==> src/rtl/fadd_arb_pkg.sv <==
// Shared types and constants for the FP32 adder-sharing arbiter.
// Latency: n/a (declarations only).
// Backpressure: n/a (declarations only).
package fadd_arb_pkg;

   localparam int N_REQ_DEF    = 4;
   localparam int FADD_LATENCY = 3;

   // Tag ids are sized for the largest supported requester count (8) so the
   // struct does not depend on the top-level parameter.
   localparam int N_REQ_MAX = 8;
   localparam int TAG_ID_W  = $clog2(N_REQ_MAX);

   typedef enum logic [1:0] {
      RUN   = 2'd0,
      DRAIN = 2'd1,
      HELD  = 2'd2
   } arb_state_t;

   typedef struct packed {
      logic                valid;
      logic [TAG_ID_W-1:0] id;
   } tag_t;

endpackage

==> src/rtl/fadd_share_arb_rr_pick.sv <==
// Round-robin picker: first set bit of req, searching cyclically from ptr.
// Latency: purely combinational.
// Backpressure: none; the caller decides whether the pick is used.
// Ports: req (candidates), ptr (search start), gnt (one-hot pick),
//        idx (binary index of pick), any (some candidate was found).
module rr_pick
   import fadd_arb_pkg::*;
#(
   parameter int N  = 4,
   parameter int IW = (N > 1) ? $clog2(N) : 1
) (
   input  logic [N-1:0]  req,
   input  logic [IW-1:0] ptr,
   output logic [N-1:0]  gnt,
   output logic [IW-1:0] idx,
   output logic          any
);

   always_comb begin
      gnt = '0;
      idx = '0;
      any = 1'b0;
      for (int k = 0; k < N; k++) begin
         int j;
         j = int'(ptr) + k;
         if (j >= N) j = j - N;
         if (!any && req[j]) begin
            any    = 1'b1;
            gnt[j] = 1'b1;
            idx    = IW'(j);
         end
      end
   end

endmodule

==> src/rtl/fadd_share_arb.sv <==
// Time-shares one pipelined FP32 adder between N_REQ requesters, round-robin.
// Latency: handshake to resp_valid is LATENCY+1 edges; one issue per cycle.
// Backpressure: req_ready grants at most one requester per cycle (none while
//               draining/held); responses have no backpressure.
// Ports: clk/rstn; req_valid/req_ready/req_a/req_b/req_sub per requester;
//        resp_valid (one-hot strobe) + shared resp_data; hold/idle quiesce;
//        busy; fadd_a/fadd_b registered adder operands, fadd_c adder result.
module fadd_share_arb
   import fadd_arb_pkg::*;
#(
   parameter int N_REQ   = N_REQ_DEF,
   parameter int LATENCY = FADD_LATENCY
) (
   input  logic                   clk,
   input  logic                   rstn,
   input  logic [N_REQ-1:0]       req_valid,
   output logic [N_REQ-1:0]       req_ready,
   input  logic [N_REQ-1:0][31:0] req_a,
   input  logic [N_REQ-1:0][31:0] req_b,
   input  logic [N_REQ-1:0]       req_sub,
   output logic [N_REQ-1:0]       resp_valid,
   output logic [31:0]            resp_data,
   input  logic                   hold,
   output logic                   idle,
   output logic                   busy,
   output logic [31:0]            fadd_a,
   output logic [31:0]            fadd_b,
   input  logic [31:0]            fadd_c
);

   localparam int IW    = (N_REQ > 1) ? $clog2(N_REQ) : 1;
   localparam int CNT_W = $clog2(LATENCY + 3);

   arb_state_t         state_q, state_d;
   logic [IW-1:0]      ptr_q;
   logic [N_REQ-1:0]   pick_gnt;
   logic [IW-1:0]      pick_idx;
   logic               pick_any;
   logic               issue;
   tag_t               tag_in;
   tag_t               tag_q [LATENCY+1];
   tag_t               tag_out;
   logic [N_REQ-1:0]   resp_hit;
   logic [CNT_W-1:0]   cnt_q;

   rr_pick #(
      .N  (N_REQ),
      .IW (IW)
   ) u_pick (
      .req (req_valid),
      .ptr (ptr_q),
      .gnt (pick_gnt),
      .idx (pick_idx),
      .any (pick_any)
   );

   // ---------------------------------------------------------------
   // Control FSM. Grants are only offered in RUN; rstn also masks them
   // so req_ready reads 0 while reset is held.
   // ---------------------------------------------------------------
   always_ff @(posedge clk or negedge rstn) begin
      if (!rstn) state_q <= RUN;
      else       state_q <= state_d;
   end

   always_comb begin
      state_d   = state_q;
      req_ready = '0;
      issue     = 1'b0;
      case (state_q)
         RUN: begin
            if (rstn) begin
               req_ready = pick_gnt;
               // pick_gnt is a subset of req_valid, so a pick is a handshake
               issue     = pick_any;
            end
            if (hold) state_d = DRAIN;
         end
         DRAIN: begin
            if (!hold)               state_d = RUN;
            else if (cnt_q == '0)    state_d = HELD;
         end
         HELD: begin
            if (!hold) state_d = RUN;
         end
         default: state_d = RUN;
      endcase
   end

   assign idle = (state_q == HELD);
   assign busy = (cnt_q != '0);

   // ---------------------------------------------------------------
   // Pointer and issue registers
   // ---------------------------------------------------------------
   always_ff @(posedge clk or negedge rstn) begin
      if (!rstn) begin
         ptr_q  <= '0;
         fadd_a <= '0;
         fadd_b <= '0;
      end else if (issue) begin
         ptr_q  <= (pick_idx == IW'(N_REQ - 1)) ? '0 : pick_idx + IW'(1);
         fadd_a <= req_a[pick_idx];
         // subtraction is addition with the sign of b flipped
         fadd_b <= req_b[pick_idx] ^ {req_sub[pick_idx], 31'b0};
      end
   end

   // ---------------------------------------------------------------
   // Tag pipeline: stage 0 is aligned with fadd_a/fadd_b, the last
   // stage is aligned with fadd_c.
   // ---------------------------------------------------------------
   always_comb begin
      tag_in.valid = issue;
      tag_in.id    = issue ? TAG_ID_W'(pick_idx) : '0;
   end

   always_ff @(posedge clk or negedge rstn) begin
      if (!rstn) begin
         for (int k = 0; k <= LATENCY; k++) tag_q[k] <= '0;
      end else begin
         tag_q[0] <= tag_in;
         for (int k = 1; k <= LATENCY; k++) tag_q[k] <= tag_q[k-1];
      end
   end

   assign tag_out = tag_q[LATENCY];

   always_comb begin
      resp_hit = '0;
      for (int i = 0; i < N_REQ; i++)
         resp_hit[i] = tag_out.valid && (tag_out.id == TAG_ID_W'(i));
   end

   // ---------------------------------------------------------------
   // Response register
   // ---------------------------------------------------------------
   always_ff @(posedge clk or negedge rstn) begin
      if (!rstn) begin
         resp_valid <= '0;
         resp_data  <= '0;
      end else begin
         resp_valid <= resp_hit;
         if (tag_out.valid) resp_data <= fadd_c;
      end
   end

   // ---------------------------------------------------------------
   // In-flight counter: issue to response load
   // ---------------------------------------------------------------
   always_ff @(posedge clk or negedge rstn) begin
      if (!rstn) begin
         cnt_q <= '0;
      end else begin
         case ({issue, tag_out.valid})
            2'b10:   cnt_q <= cnt_q + CNT_W'(1);
            2'b01:   cnt_q <= cnt_q - CNT_W'(1);
            default: cnt_q <= cnt_q;
         endcase
      end
   end

endmodule

==> config.mk <==
export PLATFORM = asap7
export DESIGN_NAME = fadd_share_arb
export DESIGN_NICKNAME = d
export VERILOG_FILES = /design/src/rtl/fadd_arb_pkg.sv /design/src/rtl/fadd_share_arb_rr_pick.sv /design/src/rtl/fadd_share_arb.sv
export SDC_FILE = /design/constraint.sdc
export NUM_CORES = 1
export LEC_CHECK = 0
export BUFFER_PORTS_ARGS = -buffer_cell BUFx4_ASAP7_75t_R
export CORE_ASPECT_RATIO = 0.75
export CORE_MARGIN = 1
export CORE_UTILIZATION = 45
export CORNER = TC
export DETAILED_ROUTE_END_ITERATION = 8
export PLACE_DENSITY_LB_ADDON = 0.15
export SETUP_SLACK_MARGIN = 10.0
export SLEW_MARGIN = 20
export SYNTH_ARGS = -nofsm -noshare
export SYNTH_HDL_FRONTEND = slang
export SYNTH_SLANG_ARGS = --single-unit
==> constraint.sdc <==
# times in ps, capacitances in fF
create_clock -name clk -period 560 [get_ports clk]
set_input_delay 56 -clock clk [delete_from_list [all_inputs] [get_ports clk]]
set_output_delay 56 -clock clk [all_outputs]
set_load 0.5 [all_outputs]
==> impl_metrics.tcl, run 1 <==
set metrics [dict create \
    status "finished, final reports clean" \
    grtUsageTotal_pct 12.36 \
    clkSlewWorstSetupHoldPaths_ps 16 \
    crit_path_start_kind "flop" \
    peakVddDrop_mv 4.284 \
    fin_crit_ps 452.4 \
    synth.most_common_cell "AND2x2" \
    fin_skew_ps 6.030 \
    cts_max_level 4 \
    worstSetupEndpointType "primary output" \
    ys_warn_count 1 \
    finalCritPeriodShare_pct 80.78 \
    die_h_um 15.38 \
    hold_viol 0 \
    synth_top_area_share_pct 42.01 \
    die_w_um 19.84 \
    synth_area_um2 107.4 \
    ios 405 \
    rrSetupSlack_ps 169 \
    slew-limit-headroom_pct 37.97 \
    fmax_mhz 2211 \
    drc_errors 0 \
    rows 49 \
    synthTopCellsByArea "DFFASRHQNx1 (42%), AND2x2 (24%), OR3x1 (11%), OA211x2 (7.2%), INVx1 (4.9%)" \
    wl_per_cell_um 2.092 \
    tightest_slew_ps 198.5 \
    drive_gt1_share_pct 60.96 \
    rsz0062_at_grt "no" \
    total_power_mw 1.440 \
    clkLatencyLatePin_ps 84 \
    fin_setup_tns_ps 0 \
    dp_hpwl_mm 2.334 \
    core-area_um2 235.0 \
    grt_pass1_wl_mm 4.697 \
    r2r-start "ptr_q[1]" \
    yosys.area.top_type "DFFASRHQNx1" \
    synth.distinct_cells 32 \
    clockBufferDepth 2 \
    arrival_ps 396 \
    tritoncts "built" \
    synthTopCellsByCount "AND2x2 (289), OR3x1 (129), INVx1 (120)" \
    drt_pass1_iterations 4 \
    instances_no_fill 1499 \
    grt_pass1_vias 9060 \
    drv_slew 0 \
    crit_start "ptr_q[1]" \
    ys.flop_type "DFFASRHQNx1" \
    grt_overflow 0 \
    fillers 1319 \
    detail_route.iter0.violations 209 \
    portBuffers 404 \
    grt_max_degree 69 \
    diodes 0 \
    hold_path_class "input port to flop" \
    cp.required_ps 504 \
    design.die.area_um2 305.1 \
    place.gp.congestion 0.5892 \
    finalWirelength_mm 3.136 \
    viasPerCell 6.482 \
    numClockSinks 119 \
    cts_buffers 17 \
    synth.avg_cell_area_um2 0.1253 \
    crit_path_end "req_ready[1]" \
    p_per_area_nw_per_um2 8927 \
    vias 9716 \
    nets 1687 \
    finalSetupViolCount 0 \
    place_ws_ps 156.0 \
    rr_worst_depth 7 \
    crit_fanout 68 \
    synthCells 857 \
    synth_seq_cells 119 \
    ys_async_sr_fraction_pct 100.0 \
    p_leak_nw 134.1 \
    path_class "flop to primary output" \
    setup_slack_ps 107.6 \
    maxCapViolations 0 \
    clock-root-buffer "BUFx4" \
    dp.cells 1432 \
    synth_sequential_area_ratio_pct 42.01 \
    r2r_end "fadd_a[4]" \
    areaGrowthSynthToFinish_pct 50.20 \
    ant_nets 0 \
    initial_core_util_pct 45.69 \
]
==> layout make-up <==
class / instances / area (um2) / area share [%]
multi-input cells: 559 / 52.37 / 32.47
flip-flops and latches: 119 / 45.11 / 27.97
repair buffers: 450 / 44.86 / 27.82
inverters: 122 / 5.365 / 3.327
tie cells: 119 / 5.205 / 3.227
clock buffers: 18 / 3.441 / 2.133
well taps: 98 / 2.858 / 1.772
clock inverters: 14 / 2.070 / 1.284
==> power breakdown <==
| part | switching, mW | total [mW] | leakage (nW) | internal [mW] |
|---|---|---|---|---|
| logic | 0.284 | 0.744 | 106 | 0.459 |
| clock network | 0.128 | 0.269 | 6.89 | 0.141 |
| registers | 0.0383 | 0.427 | 21.1 | 0.389 |
| total | 0.450 | 1.44 | 134 | 0.990 |
==> metrics by stage <==
stage	cell area, um2	hold WS (ps)	util (%)
finish	161.3	15.40	68.62
global route	161.3	10.46	68.62
CTS	161.2	0.4197	68.59
detailed placement	153.2	47.24	65.19
global placement	153.2	46.75	65.19
floorplan	112.5	34.84	-
==> flip-flops by register name, summed over array words and instances (netlist names) <==
signal	cells
state_q	2
tag_out	3
ptr_q	2
tag_q	9
fadd_a	32
cnt_q	3
fadd_b	32
resp_valid	4
resp_data	32
==> logic make-up (layout without fill, tap and decap cells) <==
kind of cell           count (synthesis)  count (layout)  synth area share, %
buffers and inverters                178             604                9.179
AND/OR/NAND/NOR                      436             436                35.78
AO/OA/AOI/OAI                        114             114                11.65
XOR/XNOR                               9               9                1.344
flip-flops                           119             119                42.01
other                                  1             119              0.04073
==> routing by layer <==
layer  GRT usage [%]  vias up  part of all wire, %  wire, um
M6                 0        0                    0         0
M1                 -     3680                    -         -
M5             5.810        0                  8.3       259
M7                 0        -                    0         0
M4             7.725      240                   17       537
M3             21.86      800                   42      1302
M2             26.09     4996                   33      1036
==> worst min path at each step <==
stage / end / depth (start not counted) / startpoint
after floorplan: cnt_q[0] / 0 / rstn
after global placement: tag_out[1] / 1 / tag_q[5]
after detailed placement: tag_q[7] / 1 / tag_q[11]
after CTS: resp_data[1] / 2 / fadd_c[1]
after global routing: resp_data[29] / 3 / fadd_c[29]
final: resp_data[21] / 3 / fadd_c[21]
==> cells in the final DEF (no fill, tap or decap), drive strengths merged, types with 2 or more instances in the layout <==
master,count
AND2,289
OR3,129
DFFASRHQN,119
TIEHI,119
AOI21,2
INV,133
XNOR2,8
BUF,468
NAND2,3
AO21,36
CKINVDC,3
AO22,2
OA211,66
AND3,10
==> critical path, cell delays in order, from the launching register on <==
cell,delay [ps]
DFFASRHQNx1,74
INVx1,30
AO21x1,33
AO221x2,38
BUFx3,48
OR3x1,49
INVx1,10
BUFx4,23
==> timing repair <==
| action | CTS | global route |
|---|---|---|
| resized for setup | 0 | 0 |
| setup buffers | 0 | 0 |
| hold buffers | 34 | 1 |
| endpoints found under the hold margin | 53 | 1 |
Note: power is estimated with default switching activity, not from simulation.
==> run 2, diff against run 1 <==
--- a/config.mk
+++ b/config.mk
@@ -8,7 +8,7 @@
 export BUFFER_PORTS_ARGS = -buffer_cell BUFx4_ASAP7_75t_R
 export CORE_ASPECT_RATIO = 0.75
 export CORE_MARGIN = 1
-export CORE_UTILIZATION = 45
+export CORE_UTILIZATION = 44
 export CORNER = TC
 export DETAILED_ROUTE_END_ITERATION = 8
 export PLACE_DENSITY_LB_ADDON = 0.15
==> constraint.sdc (replaced) <==
# times in ps, capacitances in fF
create_clock -name clk -period 370 [get_ports clk]
set_input_delay 37 -clock clk [delete_from_list [all_inputs] [get_ports clk]]
set_output_delay 37 -clock clk [all_outputs]
set_load 0.5 [all_outputs]
==> run 2 against run 1 <==
Critical endpoint is now fadd_b[5]. First-iteration DRC count is 5.7% lower. Sequential cell count stayed put. Clock skew hardly changed. Global-route usage is 0.64 points higher. The run now ends with negative setup slack unresolved. Clock-buffer cell count stayed put.
==> impl_metrics.tcl, run 2 (same netlist as run 1, synthesis figures left out) <==
set metrics [dict create \
    status "finished with violations" \
    violations "negative setup slack" \
    fmax_mhz 2566 \
    arrival_ps 464 \
    portBuffers 404 \
    finalWirelength_mm 3.413 \
    critPathSlowestCell "DFFASRHQNx1" \
    place_area_um2 154.4 \
    core-area_um2 237.9 \
    hold_path_class "input port to async pin" \
    areaGrowthSynthToFinish_pct 59.29 \
    design.die.area_um2 311.2 \
    grtUsageTotal_pct 13.00 \
    initial_core_util_pct 45.14 \
    largestRegisters "fadd_a: 32 flops, fadd_b: 32 flops, resp_data: 32 flops" \
    postLayoutCoreUtil_pct 71.90 \
    drive_gt1_share_pct 62.57 \
    clockBufferDepth 2 \
    clkSlewWorstSetupHoldPaths_ps 18 \
    crit_buf_inv 3 \
    maxCapViolations 0 \
    cts_max_level 4 \
    rsz0062_at_grt "yes" \
    worstSetupEndpointType "flop" \
    r2r_end "fadd_b[5]" \
    clock-root-buffer "BUFx4" \
    grt_pass1_vias 9353 \
    fin_crit_ps 389.7 \
    slew-limit-headroom_pct 21.77 \
    path_class "flop to flop" \
    hold_viol 0 \
    rr_worst_depth 9 \
    ant_nets 0 \
    detail_route.iter0.violations 197 \
    drc_errors 0 \
    viasPerCell 6.551 \
    stdcell_area_um2 171.1 \
    final_cell_mix "BUFx4 (404), AND2x2 (241), OR3x1 (129)" \
    die_h_um 15.53 \
    tightest_slew_ps 250.3 \
    die_w_um 20.04 \
    diodes 0 \
    drv_slew 0 \
    place.gp.congestion 0.5955 \
    drt_pass1_iterations 4 \
    tritoncts "built" \
    fillers 1251 \
    rows 49 \
    nets 1742 \
    crit_fanout 36 \
    peakVddDrop_mv 5.033 \
    clkLatencyLatePin_ps 84 \
    layout_commonest_cell "BUFx4" \
    worstPathCellList "AND2x2 > AO21x1 > AO221x2 > BUFx3 > BUFx6f > BUFx12f > AND2x2 > OR3x1 > OA211x2" \
    dp_hpwl_mm 2.393 \
    hold_slack_ps 0.8189 \
    cp.required_ps 444 \
    p_leak_nw 148.3 \
    cp_slowest_stage_delay_ps 76 \
    grt_max_degree 120 \
    total_power_mw 2.332 \
    wl_per_cell_um 2.196 \
    grt_pass1_wl_mm 5.063 \
    crit_path_start_kind "flop" \
    finalCritPeriodShare_pct 105.3 \
    p_per_area_nw_per_um2 13630 \
    finalSetupViolCount 20 \
    vias 10180 \
    setup_slack_ps -19.71 \
    numClockSinks 119 \
    grt_overflow 0 \
    fin_skew_ps 6.055 \
    rrSetupSlack_ps -20 \
    path_common_cell "AND2x2" \
    r2r-start "ptr_q[1]" \
    ios 405 \
    cpLargestDelayFamily "compound AO/OA/AOI/OAI gates" \
    cts_buffers 17 \
]
[run 2: area by class of cell]
class / instances / area [um2] / area share (%)
clock buffers: 18 / 3.441 / 2.012
clock inverters: 14 / 1.895 / 1.108
inverters: 122 / 5.380 / 3.145
multi-input cells: 559 / 55.19 / 32.26
flip-flops and latches: 119 / 45.11 / 26.37
well taps: 98 / 2.858 / 1.671
tie cells: 119 / 5.205 / 3.043
repair buffers: 505 / 51.98 / 30.39
[run 2: what timing repair did]
item | CTS | global route
hold buffers | 67 | 1
pin swaps | 4 | 2
setup endpoints to repair | 3 | 64
resized for setup | 19 | 54
setup buffers | 10 | 2
gates cloned | 6 | 1
hold endpoints to repair | 73 | 7
[run 2: worst max-delay path by stage]
| stage | from | end | slack [ps] | depth (start not counted) |
|---|---|---|---|---|
| finish | ptr_q[1] | fadd_b[5] | -20 | 9 |
| global route | ptr_q[1] | fadd_b[5] | -16 | 9 |
| CTS | ptr_q[1] | req_ready[1] | -4 | 7 |
| detailed placement | ptr_q[1] | fadd_a[11] | 38 | 7 |
| global placement | ptr_q[1] | fadd_a[16] | 44 | 7 |
| floorplan | ptr_q[1] | fadd_a[21] | 60 | 8 |
[run 2: power breakdown]
part	internal [mW]	total, mW	switching, mW	leakage (nW)
Clock	0.215	0.409	0.194	6.93
Combinational	0.800	1.28	0.478	120
Sequential	0.589	0.644	0.0559	21.1
[run 2: tightest hold or removal path: stages]
cell and delay (ps):
BUFx2 13, BUFx2 15, BUFx4 24, BUFx10 33
[run 2: routing by layer]
| metal | GRT usage [%] | wire (um) | vias up | part of all wire (%) |
|---|---|---|---|---|
| M7 | 0 | 0 | - | 0 |
| M6 | 0 | 0 | 8 | 0 |
| M5 | 7.431 | 327 | 8 | 9.6 |
| M4 | 8.068 | 581 | 274 | 17 |
| M3 | 22.18 | 1407 | 879 | 41 |
| M2 | 27.30 | 1097 | 5221 | 32 |
| M1 | - | - | 3790 | - |
[run 2: stage by stage]
step | TNS, ps | setup slack [ps] | instances
2_1_floorplan | 0 | 59.85 | 975
5_1_grt | -200.0 | -16.16 | 1554
3_5_place_dp | 0 | 38.10 | 1436
3_3_place_gp | 0 | 43.88 | 1436
4_1_cts | -8.108 | -4.373 | 1551
6_report | -153.4 | -19.71 | 1554
==> run 3, diff against run 2 <==
==> constraint.sdc (replaced) <==
# times in ps, capacitances in fF
create_clock -name clk -period 370 [get_ports clk]
set_input_delay 37 -clock clk [delete_from_list [all_inputs] [get_ports clk]]
set_output_delay 37 -clock clk [all_outputs]
set_load 2 [all_outputs]
==> run 3 against run 2 <==
The flow still finishes with violations (negative setup slack). Clock skew grew 0.19 ps. Register-to-register slack gained 7 ps. Cell area grew 3.9%. Power grew 12%. Core utilization grew 2.8 points. Sequential power is essentially flat. Critical path depth grew 2. Fmax grew 1.8%. Sequential share of layout area shrank 1.0 points. Die area is the same. Critical endpoint unchanged.
==> impl_metrics.tcl, run 3 (same netlist as run 1, synthesis figures left out) <==
set metrics [dict create \
    detail_route.iter0.violations 154 \
    power.switching_mw 0.8635 \
    largestRegisters "fadd_a: 32 flops, fadd_b: 32 flops, resp_data: 32 flops" \
    grt_pass1_wl_mm 5.059 \
    drv_slew 0 \
    fin_skew_ps 6.246 \
    rows 49 \
    tightest_slew_ps 244.6 \
    worstPathCellList "AND2x2 > AO21x1 > AO221x2 > BUFx3 > BUFx6f > BUFx12f > BUFx12f > BUFx12f > AND2x4 > OR3x1 > OA211x2" \
    p_comb_share_pct 59.5 \
    grt_overflow 0 \
    hold_path_class "input port to async pin" \
    numClockSinks 119 \
    r2r-start "ptr_q[1]" \
    multiInputGateArea_um2 55.13 \
    tritoncts "built" \
    grt_max_degree 120 \
    viasPerCell 6.641 \
    finalWirelength_mm 3.648 \
    ff_latch_area_um2 45.11 \
    grt_pass1_vias 9356 \
    layout_commonest_cell "BUFx4" \
    path_class "flop to flop" \
    crit_fanout 5 \
    clock-root-buffer "BUFx4" \
    grtUsageTotal_pct 12.99 \
    rrSetupSlack_ps -13 \
    crit_path_start_kind "flop" \
    cts_max_level 4 \
    portBuffers 404 \
    fin_setup_tns_ps -327.0 \
    cts_buffers 17 \
    design.die.area_um2 311.2 \
    worstSetupEndpointType "flop" \
    hold_viol 0 \
    fin_crit_ps 383.0 \
    p_leak_nw 158.7 \
    drive_gt1_share_pct 63.30 \
    p_per_area_nw_per_um2 14660 \
    critPathSlowestCell "DFFASRHQNx1" \
    place_ws_ps 38.10 \
    finalSetupViolCount 57 \
    path_common_cell "BUFx12f" \
    fmax_mhz 2611 \
    clockBufferDepth 2 \
    wl_per_cell_um 2.304 \
    die_w_um 20.04 \
    place.gp.congestion 0.5955 \
    setup_slack_ps -12.95 \
    die_h_um 15.53 \
    ant_nets 0 \
    arrival_ps 457 \
    status "finished with violations" \
    rsz0062_at_grt "yes" \
    fillers 1190 \
    nets 1771 \
    clkSlewWorstSetupHoldPaths_ps 17 \
    cp_slowest_stage_delay_ps 76 \
    cp.required_ps 444 \
    clkLatencyLatePin_ps 84 \
    hold_slack_ps 3.271 \
    total_power_mw 2.606 \
    slew-limit-headroom_pct 23.55 \
    internal_power_mw 1.742 \
    finalCritPeriodShare_pct 103.5 \
    p_seq_share_pct 24.7 \
    vias 10510 \
    diodes 0 \
    initial_core_util_pct 45.14 \
    p_sw_share_pct 33.14 \
    ios 405 \
    crit_start "ptr_q[1]" \
    pwr-share-clk_pct 15.7 \
    core-area_um2 237.9 \
    dp_hpwl_mm 2.393 \
    maxCapViolations 0 \
    peakVddDrop_mv 4.672 \
    drc_errors 0 \
    final_cell_mix "BUFx4 (402), AND2x2 (242), OR3x1 (129)" \
    violations "negative setup slack" \
    areaGrowthSynthToFinish_pct 65.57 \
    drt_pass1_iterations 4 \
]
==> run 3: cell types whose count changed in the layout (fill, tap and decap cells not counted), sizes merged <==
cell	previous run	this run
BUF	523	552
==> run 3: path summary, 6_finish.rpt <==
| kind | to | cells past startpoint |
|---|---|---|
| hold / removal | resp_data[27] | 4 |
| hold reg to reg | tag_q[5] | 1 |
| min in group clk | state_q[1] | 4 |
| setup / recovery | fadd_b[5] | 11 |
| setup reg to reg | fadd_b[5] | 11 |
| max in group asynchronous | resp_data[8] | 4 |
==> run 3: timing repair <==
| item | CTS | global route |
|---|---|---|
| endpoints found under the setup margin | 3 | 58 |
| cloned | 6 | 19 |
| hold endpoints to repair | 73 | 7 |
| pin swaps | 3 | 47 |
| gates resized for setup | 20 | 126 |
| hold buffers | 67 | 1 |
| setup buffers | 9 | 14 |
==> run 3: final cells by class <==
type,count,share of cell area (%)
Clock buffer,18,1.935
Sequential cell,119,25.37
Timing Repair Buffer,534,33.06
Tap cell,98,1.607
Clock inverter,14,1.066
Multi-Input combinational cell,559,31.01
Inverter,122,3.026
Tie cell,119,2.928
==> run 3: power groups by stage <==
stage / clock network, mW / logic, mW / registers, mW
5_1_grt: 0.424 / 1.61 / 0.650
3_3_place_gp: 0 / 1.22 / 0.650
3_5_place_dp: 0 / 1.22 / 0.651
2_1_floorplan: 0 / 0.819 / 0.644
4_1_cts: 0.412 / 1.31 / 0.644
6_report: 0.410 / 1.55 / 0.645
==> run 3: metal layers <==
layer	routed length, um	vias to the layer above	share of wire, %	GRT usage, %
M6	3	10	0.082	0
M5	325	12	8.9	7.431
M2	1160	5417	32	27.31
M7	0	-	0	0
M4	625	275	17	8.068
M1	-	3848	-	-
M3	1533	951	42	22.14
==> run 3: stage by stage <==
stage | area, um2 | cells | util, %
finish | 177.8 | 1583 | 74.73
global route | 177.8 | 1583 | 74.73
detailed placement | 154.4 | 1436 | 64.90
global placement | 154.4 | 1436 | 64.90
floorplan | 112.5 | 975 | -
CTS | 167.5 | 1550 | 70.42
==> run 3: critical path: cells and delay by family (launching register included) <==
family	cells	cell delay [ps]
buffers and inverters	5	101
DFF	1	76
and+or+nand+nor	3	83
AOI/OAI and AO/OA	3	107
